`config.mk`:
```
export PLATFORM = ihp-sg13g2
export DESIGN_NAME = block_put
export DESIGN_NICKNAME = d
export VERILOG_FILES = /design/src/rtl/block_put.sv
export SDC_FILE = /design/constraint.sdc
export NUM_CORES = 1
export LEC_CHECK = 0
export BUFFER_PORTS_ARGS = -buffer_cell sg13g2_buf_2
export CORE_MARGIN = 18
export CORE_UTILIZATION = 56
export CTS_CLUSTER_DIAMETER = 120
export DETAILED_ROUTE_END_ITERATION = 10
export PLACE_DENSITY = 0.79
export SYNTH_ARGS = -nofsm -noshare
export SYNTH_HDL_FRONTEND = slang
export SYNTH_SLANG_ARGS = --single-unit
```
`constraint.sdc`:
```
create_clock -name clk -period 7.2 [get_ports clk]
set_input_delay 0.72 -clock clk [delete_from_list [all_inputs] [get_ports clk]]
set_output_delay 0.72 -clock clk [all_outputs]
set_load 0.005 [all_outputs]
```
`src/rtl/block_put.sv`:
```
// block_put: write-back stage that scatters a JxK result block into a
// row-major result matrix memory, clipping elements outside the matrix.
// Overwrite mode writes each element; accumulate mode does read-modify-write.
module block_put #(
    parameter int J      = 2,
    parameter int K      = 2,
    parameter int DATA_W = 16,
    parameter int ADDR_W = 10
) (
    input  logic                           clk,
    input  logic                           rst,
    input  logic                           start,
    input  logic                           accumulate,
    input  logic [9:0]                     start_row,
    input  logic [9:0]                     start_col,
    input  logic [9:0]                     num_cols,
    input  logic [9:0]                     matrix_len,
    input  logic [J*K-1:0][DATA_W-1:0]     block,
    output logic                           busy,
    output logic                           done,
    output logic [ADDR_W-1:0]              mem_addr,
    output logic                           mem_we,
    output logic [DATA_W-1:0]              mem_wdata,
    output logic                           mem_re,
    input  logic [DATA_W-1:0]              mem_rdata
);

    localparam int IW = (J > 1) ? $clog2(J) : 1;
    localparam int KW = (K > 1) ? $clog2(K) : 1;
    localparam int NW = (J * K > 1) ? $clog2(J * K) : 1;

    // VISIT is a pure decision point: it is resolved combinationally into
    // SKIP, WR or RD, so the state register never actually holds it.
    typedef enum logic [2:0] {
        IDLE,
        VISIT,
        SKIP,
        WR,
        RD,
        WT,
        DONE
    } state_t;

    state_t state, next_state;

    logic [9:0]                 lat_row, lat_col, lat_cols, lat_len;
    logic                       lat_acc;
    logic [J*K-1:0][DATA_W-1:0] lat_block;

    logic [IW-1:0] i_idx, nxt_i;
    logic [KW-1:0] j_idx, nxt_j;
    logic [NW-1:0] n_idx, nxt_n;

    logic [9:0]                 src_row, src_col, src_cols, src_len, rows;
    logic                       src_acc;
    logic [J*K-1:0][DATA_W-1:0] src_block;
    logic [10:0]                row_sum, col_sum;
    logic                       in_range, last_elem, visit;
    logic [ADDR_W-1:0]          visit_addr;
    logic [DATA_W-1:0]          visit_elem;

    // Element 0 is dispatched on the start edge itself, so while idle the
    // dispatch logic looks at the live inputs instead of the latched copy.
    always_comb begin
        if (state == IDLE) begin
            src_row   = start_row;
            src_col   = start_col;
            src_cols  = num_cols;
            src_len   = matrix_len;
            src_acc   = accumulate;
            src_block = block;
        end else begin
            src_row   = lat_row;
            src_col   = lat_col;
            src_cols  = lat_cols;
            src_len   = lat_len;
            src_acc   = lat_acc;
            src_block = lat_block;
        end
    end

    // Row-major walk: pick the element that the next dispatch will visit.
    always_comb begin
        last_elem = (i_idx == IW'(J - 1)) && (j_idx == KW'(K - 1));
        nxt_i     = i_idx;
        nxt_j     = j_idx;
        nxt_n     = n_idx + 1'b1;
        if (state == IDLE) begin
            nxt_i = '0;
            nxt_j = '0;
            nxt_n = '0;
        end else if (j_idx == KW'(K - 1)) begin
            nxt_i = i_idx + 1'b1;
            nxt_j = '0;
        end else begin
            nxt_j = j_idx + 1'b1;
        end
    end

    // Range test and address for the element being dispatched; sums are
    // kept one bit wider so an origin near the top cannot wrap into range.
    always_comb begin
        rows       = (src_cols == 10'd0) ? 10'd0 : src_len / src_cols;
        row_sum    = {1'b0, src_row} + 11'(nxt_i);
        col_sum    = {1'b0, src_col} + 11'(nxt_j);
        in_range   = (row_sum < {1'b0, rows}) && (col_sum < {1'b0, src_cols});
        visit_addr = ADDR_W'(20'(row_sum) * 20'(src_cols) + 20'(col_sum));
        visit_elem = src_block[nxt_n];
    end

    // Next-state logic; any transition into VISIT is dispatched immediately.
    always_comb begin
        next_state = state;
        visit      = 1'b0;
        case (state)
            IDLE:     if (start) visit = 1'b1;
            SKIP, WR: if (last_elem) next_state = DONE;
                      else visit = 1'b1;
            RD:       next_state = WT;
            WT:       next_state = WR;
            DONE:     next_state = IDLE;
            VISIT:    visit = 1'b1;
            default:  next_state = IDLE;
        endcase
        if (visit) begin
            if (!in_range)    next_state = SKIP;
            else if (src_acc) next_state = RD;
            else              next_state = WR;
        end
    end

    // Snapshot every request input when a start is accepted.
    always_ff @(posedge clk or posedge rst) begin
        if (rst) begin
            lat_row   <= '0;
            lat_col   <= '0;
            lat_cols  <= '0;
            lat_len   <= '0;
            lat_acc   <= 1'b0;
            lat_block <= '0;
        end else if (state == IDLE && start) begin
            lat_row   <= start_row;
            lat_col   <= start_col;
            lat_cols  <= num_cols;
            lat_len   <= matrix_len;
            lat_acc   <= accumulate;
            lat_block <= block;
        end
    end

    // State, element index and registered memory/handshake outputs.
    always_ff @(posedge clk or posedge rst) begin
        if (rst) begin
            state     <= IDLE;
            i_idx     <= '0;
            j_idx     <= '0;
            n_idx     <= '0;
            busy      <= 1'b0;
            done      <= 1'b0;
            mem_we    <= 1'b0;
            mem_re    <= 1'b0;
            mem_addr  <= '0;
            mem_wdata <= '0;
        end else begin
            state  <= next_state;
            busy   <= (next_state != IDLE) && (next_state != DONE);
            done   <= (next_state == DONE);
            mem_we <= (next_state == WR);
            mem_re <= (next_state == RD);
            if (visit) begin
                i_idx    <= nxt_i;
                j_idx    <= nxt_j;
                n_idx    <= nxt_n;
                mem_addr <= visit_addr;
            end
            if (visit && next_state == WR) begin
                mem_wdata <= visit_elem;
            end else if (state == WT) begin
                mem_wdata <= mem_rdata + lat_block[n_idx];
            end
        end
    end

endmodule

```
==> flow_summary.ini, run 1 <==
[timing]
final.setup_skew_ns = 0.0107
hold_slack_ns = 0.281
finalCritPeriodShare = 1.09
hold_viol_final = 0
rsz0062_at_grt = yes
fmax_mhz = 127
setup_viol = 21
setup_slack_ns = -0.649
min_period_ns = 7.85
maxSlewHeadroom = 0.777
worst_slew_pin_slew_ns = 0.558
maxSlewViolCount = 0
drv_fanout = 1

[global_routing]
grt_util_metal4 = 0.0100
global_route.usage.metal3 = 0.197
grt_overflow = 0
grt_max_degree = 17
grt_use_metal2 = 0.361
gr-max-usage-layer = Metal2
grt_pass1_vias = 15000
antenna_found_initial = 0
grtUsageTotal = 0.137
grt_first_pass_wirelength_microns = 105000

[outcome]
violations = fanout limit, setup timing
status = complete, but fails checks

[routing]
dr.pass1.iters = 5
vias = 16500
dr.first_iter.drc_count = 1579
drtAntennaViolNets = 0
dr_wl_metal3_microns = 28200
drc = 0
wl_metal4_microns = 7420
metal2Wirelength_microns = 33900
wl_per_cell_microns = 29.2
drt_wl_total_microns = 69600
routed_via_density = 6.91

[setup_path]
crit_type = primary input to flip-flop
cp_max_fo = 8
end_kind = flip-flop
cp_slowest_cell = or3_2
critPathRequiredTime_ns = 7.41
slowest_delay_ns = 0.25
cp.arrival_ns = 8.06
startpoint_type = primary input
crit_top_cell = o21ai_1

[placement]
numPortBuffers = 153
dpl.cell_count = 2248
place_congestion = 0.559
dp.final_hpwl_microns = 52400

[floorplanning]
floorplan.initialDensity = 0.563
fp.dieH_microns = 252
num_io_pins = 154
core_area_sq_um = 46500
n_tap_cell = 0
fp.dieW_microns = 252
die_area_sq_um = 63700
rows = 57

[logic_synthesis]
syn_nets = 2042
ys_ff_latch = 142
syn_avg_cell_area_sq_um = 13.7
synth_top_area_share = 0.265
synth_ff_type = dfrbpq_1
post-synth-top-count-cell = nor2_1
yosys-top-cells-count = nor2_1 (187), nand2_1 (184), buf_1 (156)
synth_top_area_cell = dfrbpq_1
ys_warn_count = 1
ys_types = 38
synth_area_leaders = dfrbpq_1 (27%), mux2_1 (9.2%), xnor2_1 (8.4%)
syn-cell-area_sq_um = 26200
synth-seq-area-share = 0.265
synth_cells = 1918

[clocking]
cts.clk_slew.worst_paths_ns = 0.03
clk_latency_ns = 0.37
clk_path_buf_depth = 3
cts_buffers = 49
clock-sinks = 142
cts-root-buf = buf_8
htree_levels = 5
cts_hold_buf = 0
cts_tree = done

[finish]
syn_to_final_growth_pct = 18.8
instances_no_fill = 2382
diodes = 0
drive_above_1_share = 0.129
nets = 2494

[job]
drv_cap = 0

[hold_path]
min_path_type = flip-flop to flip-flop
[stage by stage]
stage | area (sq um) | utilization | setup TNS [ns] | setup WS, ns
floorplan | 26300 | - | -4.58 | -0.290
global placement | 28700 | 0.617 | -8.29 | -0.418
detailed placement | 28700 | 0.617 | -15.58 | -0.802
CTS | 30800 | 0.662 | -3.78 | -0.249
global route | 31200 | 0.669 | -19.63 | -0.989
finish | 31200 | 0.669 | -12.11 | -0.649
[flip-flops by register name, summed over array words and instances, names as in the netlist, 2 cells and up]
| register | count |
|---|---|
| mem_wdata | 16 |
| n_idx | 2 |
| lat_block | 64 |
| state | 3 |
| lat_row | 10 |
| lat_len | 10 |
| mem_addr | 10 |
| lat_cols | 10 |
| lat_col | 10 |
[timing repair]
action | 4_1_cts | 5_1_grt
pin swaps | 43 | 55
setup endpoints to repair | 21 | 21
hold endpoints to repair | 0 | 0
resized for setup | 25 | 31
setup buffers | 49 | 25
[layout by cell type (no fill, tap or decap), types with 2 or more instances in the layout]
cell type / count
nand2_2: 2
buf_2: 185
a21oi_2: 15
nor4_2: 10
nor2_1: 183
nor4_1: 10
nor3_2: 13
mux4_1: 28
and3_1: 7
buf_8: 43
nand2b_1: 33
nor2_2: 5
or3_1: 8
or2_1: 12
a221oi_1: 50
and2_2: 2
inv_1: 58
nand4_1: 29
nand3b_1: 5
buf_4: 4
nand3_1: 61
buf_16: 18
xnor2_1: 151
nor3_1: 42
mux2_2: 4
o21ai_1: 144
and2_1: 66
buf_1: 423
nor2b_1: 26
a21o_1: 64
a22oi_1: 30
a21oi_1: 135
nand2_1: 182
xor2_1: 45
mux2_1: 131
or4_1: 9
dfrbpq_1: 141
[critical path, delay by kind of cell]
family / cells / cell delay (ns)
AOI/OAI and AO/OA: 26 / 3.57
xor gates and xnor gates: 2 / 0.28
buffers and inverters: 12 / 1.38
muxes: 2 / 0.28
and+or+nand+nor: 12 / 1.82
[final timing paths]
kind | slack [ns] | end | from | depth (start not counted)
min in group asynchronous | 0.73 | lat_block[39]$_DFFE_PP0P_ | rst | 2
max in group asynchronous | 5.05 | lat_row[7]$_DFFE_PP0P_ | rst | 7
min | 0.28 | mem_addr[7]$_DFFE_PP0P_ | mem_addr[7]$_DFFE_PP0P_ | 2
max reg2reg | -0.57 | mem_wdata[1]$_DFFE_PP0P_ | state[1]$_DFF_PP0_ | 55
min reg2reg | 0.28 | mem_addr[7]$_DFFE_PP0P_ | mem_addr[7]$_DFFE_PP0P_ | 2
max | -0.65 | mem_wdata[1]$_DFFE_PP0P_ | num_cols[4] | 54
[metal layers]
layer	part of all wire	vias up
Metal1	-	7676
Metal2	0.49	7601
Metal3	0.40	1174
Metal4	0.11	15
Metal5	0.0015	-
[cell families (layout without fill, tap and decap cells)]
| kind of cell | count (synthesis) | after routing | synth area share |
|---|---|---|---|
| DFF | 142 | 142 | 0.265 |
| and+or+nand+nor | 711 | 711 | 0.232 |
| xor gates and xnor gates | 196 | 196 | 0.108 |
| AOI/OAI and AO/OA | 439 | 439 | 0.175 |
| muxes | 163 | 163 | 0.134 |
| buffers and inverters | 267 | 731 | 0.0849 |
[final cells by class]
| cell class | instances | area [sq um] |
|---|---|---|
| Sequential cell | 142 | 6960 |
| Clock buffer | 49 | 1500 |
| Multi-Input combinational cell | 1509 | 17200 |
| Timing Repair Buffer | 624 | 5130 |
| Clock inverter | 14 | 76.2 |
| Inverter | 44 | 240 |
| Fill cell | 2251 | 15400 |
Power of run 1 is left out: the tool's default activity adds up to more than one toggle a clock period on the data nets, which glitch-free logic cannot reach.
==> inputs of run 2 (changes only) <==
- CTS_CLUSTER_SIZE: default -> 5
- TNS_END_PERCENT: default -> 30
==> run 2 against run 1 <==
Against the previous run:
- the run still ends with fanout limit, setup timing unresolved
- first-iteration DRC count decreased by 18%
- sequential cell count unchanged
- hold slack worse by 0.00080 ns
- wire length shrank 2.4%
- design area about the same
- sequential share of layout area hardly changed
==> flow_summary.ini, run 2 (synthesis results as in run 1) <==
[timing]
hold_viol_final = 0
drv_fanout = 1
finalCritPeriodShare = 1.06
setup_viol = 21
min_period_ns = 7.64
worst_slew_pin_slew_ns = 0.519
maxSlewViolCount = 0
rsz0062_at_grt = yes
final.setup.tns_ns = -8.80
maxSlewHeadroom = 0.793
fmax_mhz = 131
setup_slack_ns = -0.443
final.setup_skew_ns = 0.0146

[global_routing]
antenna_found_initial = 0
grtUsageTotal = 0.136
grt_overflow = 0
grt_pass1_vias = 14900
grt_first_pass_wirelength_microns = 104000
grt_max_degree = 17

[finish]
largest-register = lat_block
syn_to_final_growth_pct = 18.8
diodes = 0
largest_register_ffs = 64
final_common_cell = buf_1
layout_common_cells = buf_1 (424), buf_2 (189), nand2_1 (182)
largestRegisters = lat_block x64, mem_wdata x16
nets = 2500
drive_above_1_share = 0.130

[placement]
place_congestion = 0.544
numPortBuffers = 153
dp.final_hpwl_microns = 52200

[routing]
drtAntennaViolNets = 0
drc = 0
metal2Wirelength_microns = 33400
wl_metal4_microns = 6230
top_layer_used = Metal5
dr.pass1.iters = 4
dr.first_iter.drc_count = 1301
dr_wl_metal3_microns = 28100
drt_wl_total_microns = 67900
routed_via_density = 6.73
wl_per_cell_microns = 28.4
vias = 16100

[outcome]
violations = fanout limit, setup timing
status = complete, but fails checks

[setup_path]
slowest_delay_ns = 0.23
critPathRequiredTime_ns = 7.43
crit_top_cell = buf_2
end_kind = flip-flop
cp_slowest_cell = mux2_2
cp_max_fo = 6
crit_type = primary input to flip-flop
cp.arrival_ns = 7.88
startpoint_type = primary input

[floorplanning]
fp.dieW_microns = 252
rows = 57
num_io_pins = 154
core_area_sq_um = 46500
fp.dieH_microns = 252
floorplan.initialDensity = 0.563
n_tap_cell = 0
die_area_sq_um = 63700

[clocking]
clk_path_buf_depth = 3
cts_buffers = 49
cts-root-buf = buf_8
clk_latency_ns = 0.38
cts_tree = done
cts.clk_slew.worst_paths_ns = 0.03
cts_hold_buf = 0
clock-sinks = 142
htree_levels = 5

[hold_path]
min_path_type = flip-flop to flip-flop

[job]
drv_cap = 0
## run 2: cell types whose count changed in the layout (fill, tap and decap cells not counted), moves of 2 or more
cell,change
nor4_2,+2
nor2_1,-2
mux2_1,+2
buf_4,+6
buf_2,+4
mux2_2,-2
buf_8,-4
nor4_1,-2
nor2_2,+2
## run 2: layout make-up
class                      count  area, sq um
fill                        2283        15400
timing repair buffer         630         5120
clock buffer                  49         1500
clock inverter                14         76.2
sequential                   142         6960
multi-input combinational   1509        17300
inverter                      44          240
## run 2: path summary, 6_finish.rpt
kind / slack (ns) / endpoint / start / depth (start not counted)
setup / recovery: -0.44 / mem_wdata[8]$_DFFE_PP0P_ / num_cols[4] / 60
hold / removal: 0.28 / mem_addr[3]$_DFFE_PP0P_ / mem_addr[3]$_DFFE_PP0P_ / 2
setup reg to reg: -0.40 / mem_wdata[8]$_DFFE_PP0P_ / state[0]$_DFF_PP0_ / 59
hold reg to reg: 0.28 / mem_addr[3]$_DFFE_PP0P_ / mem_addr[3]$_DFFE_PP0P_ / 2
max in group asynchronous: 5.34 / lat_row[3]$_DFFE_PP0P_ / rst / 7
min in group asynchronous: 0.64 / lat_block[20]$_DFFE_PP0P_ / rst / 2
## run 2: timing repair
item | in CTS | in global routing
endpoints found under the setup margin | 21 | 21
gates resized for setup | 27 | 25
setup buffers | 62 | 29
pin swaps | 68 | 63
## run 2: layer usage
| metal | up-vias | track usage |
|---|---|---|
| Metal1 | 7697 | - |
| Metal2 | 7398 | 0.353 |
| Metal3 | 960 | 0.199 |
| Metal4 | 14 | 0.00873 |
| Metal5 | - | 0 |
## run 2: worst max-delay path, delay by kind of cell
kind	cells	cell delay, ns
AO/OA/AOI/OAI	23	2.79
buffers and inverters	19	1.99
multiplexers	2	0.37
AND/OR/NAND/NOR	16	1.98
## run 2: per-stage QoR
stage          setup slack [ns]  cells  hold slack [ns]   util  area, sq um
6_report                 -0.443   2388            0.280  0.669        31200
5_1_grt                  -0.917   2388            0.298  0.669        31200
4_1_cts                 -0.0536   2361            0.284  0.661        30800
3_5_place_dp             -0.720   2237            0.275  0.615        28600
3_3_place_gp             -0.403   2237            0.270  0.615        28600
2_1_floorplan            -0.290   1918            0.270      -        26300
Power of run 2 is left out for the same reason.
==> inputs of run 3 (changes only) <==
- CELL_PAD_IN_SITES_DETAIL_PLACEMENT: default -> 1
- CELL_PAD_IN_SITES_GLOBAL_PLACEMENT: default -> 2
- CORE_UTILIZATION: 56 -> 36
- PLACE_DENSITY: 0.79 -> 0.8
==> run 3 against run 2 <==
Against the previous run:
- the run still ends with fanout limit, setup timing unresolved
- non-clock buffer count rose by 20
- highest routed layer is now Metal4
- clock-buffer cell count stayed put
- sequential share of layout area is 0.074 points lower
- wire length increased by 10%
- hold slack improved by 0.00080 ns
- die area grew 47%
- maximum frequency decreased by 4.8%
- critical path depth is 9 higher
- sequential cell count unchanged
- clock skew is 0.0030 ns higher
- critical path type unchanged
- utilization is 24 points lower
==> flow_summary.ini, run 3 (synthesis results as in run 1) <==
[global_routing]
grtUsageTotal = 0.103
antenna_found_initial = 0
gr-max-usage-layer = Metal2
grt_overflow = 0
global_route.usage.metal3 = 0.152
grt_use_metal2 = 0.268
grt_max_degree = 17
grt_first_pass_wirelength_microns = 115000
grt_pass1_vias = 15900
grt_util_metal4 = 0.00442

[floorplanning]
n_tap_cell = 0
die_area_sq_um = 93600
floorplan.initialDensity = 0.363
fp.dieH_microns = 306
rows = 71
core_area_sq_um = 72300
fp.dieW_microns = 306
num_io_pins = 154

[routing]
routed_via_density = 6.43
vias = 15500
dr.first_iter.drc_count = 880
dr.pass1.iters = 5
drtAntennaViolNets = 0
drc = 0
drt_wl_total_microns = 74700
wl_per_cell_microns = 31.0

[finish]
largest-register = lat_block
syn_to_final_growth_pct = 19.2
diodes = 0
final_common_cell = buf_1
nFillCells = 5342
largestRegisters = lat_block x64, mem_wdata x16
nets = 2520
largest_register_ffs = 64
design_area_sq_um = 31300
layout_common_cells = buf_1 (437), buf_2 (199), nor2_1 (185)
drive_above_1_share = 0.128

[setup_path]
cp_slowest_cell = a221oi_1
end_kind = flip-flop
crit_top_cell = buf_1
startpoint_type = primary input
crit_type = primary input to flip-flop
critPathRequiredTime_ns = 7.42
slowest_delay_ns = 0.23
cp.arrival_ns = 8.25
cp_max_fo = 8

[timing]
setup_viol = 21
min_period_ns = 8.03
drv_fanout = 1
rsz0062_at_grt = yes
fmax_mhz = 125
finalCritPeriodShare = 1.11
worst_slew_pin_slew_ns = 0.666
maxSlewViolCount = 0
final.setup_skew_ns = 0.0176
maxSlewHeadroom = 0.734
hold_viol_final = 0
final.setup.tns_ns = -16.33
setup_slack_ns = -0.827

[clocking]
clk_latency_ns = 0.38
clock-sinks = 142
cts_buffers = 49
cts_hold_buf = 0
cts.clk_slew.worst_paths_ns = 0.03
cts_tree = done
clk_path_buf_depth = 3
htree_levels = 5
cts-root-buf = buf_8

[placement]
place_area_sq_um = 28900
dp.final_hpwl_microns = 60500
place_congestion = 0.481
numPortBuffers = 153

[outcome]
violations = fanout limit, setup timing
status = complete, but fails checks

[hold_path]
min_path_type = flip-flop to flip-flop

[job]
drv_cap = 0
run 3: changes by cell type in the layout (fill, tap and decap cells not counted), sizes merged:
cell / delta
buf: +20
run 3: final timing paths:
path	startpoint	to	slack [ns]	cells past startpoint
min	mem_addr[5]$_DFFE_PP0P_	mem_addr[5]$_DFFE_PP0P_	0.28	2
max reg2reg	state[1]$_DFF_PP0_	mem_wdata[3]$_DFFE_PP0P_	-0.71	68
min reg2reg	mem_addr[5]$_DFFE_PP0P_	mem_addr[5]$_DFFE_PP0P_	0.28	2
max	num_cols[7]	mem_wdata[3]$_DFFE_PP0P_	-0.83	69
min in group asynchronous	rst	lat_block[53]$_DFFE_PP0P_	0.68	2
max in group asynchronous	rst	state[2]$_DFF_PP0_	4.96	8
run 3: layout make-up:
cell class                      instances  area [sq um]  share of cell area
Multi-Input combinational cell       1509         17200               0.551
Sequential cell                       142          6960               0.223
Timing Repair Buffer                  650          5270               0.168
Clock buffer                           49          1500              0.0481
Inverter                               44           240             0.00766
Clock inverter                         14          76.2             0.00244
run 3: timing repair:
item | CTS | global route
resized for setup | 30 | 8
setup endpoints to repair | 21 | 21
pin swaps | 51 | 27
setup buffers | 63 | 15
run 3: per-stage QoR:
step | cells | util | hold slack, ns | setup slack, ns
3_5_place_dp | 2269 | 0.399 | 0.277 | -0.933
5_1_grt | 2408 | 0.433 | 0.301 | -1.29
3_3_place_gp | 2269 | 0.399 | 0.272 | -0.690
2_1_floorplan | 1918 | - | 0.270 | -0.290
6_report | 2408 | 0.433 | 0.281 | -0.827
4_1_cts | 2393 | 0.430 | 0.285 | -0.315
run 3: worst max-delay path, delay by kind of cell:
family | cells | cell delay (ns)
AOI/OAI and AO/OA | 17 | 2.43
xor gates and xnor gates | 2 | 0.26
buffers and inverters | 32 | 2.72
muxes | 3 | 0.54
and+or+nand+nor | 15 | 1.57
run 3: per-layer routing:
metal,wire length (microns),share of wire
Metal3,30900,0.41
Metal5,0,0
Metal4,2640,0.035
Metal2,41100,0.55
Power of run 3 is left out for the same reason.
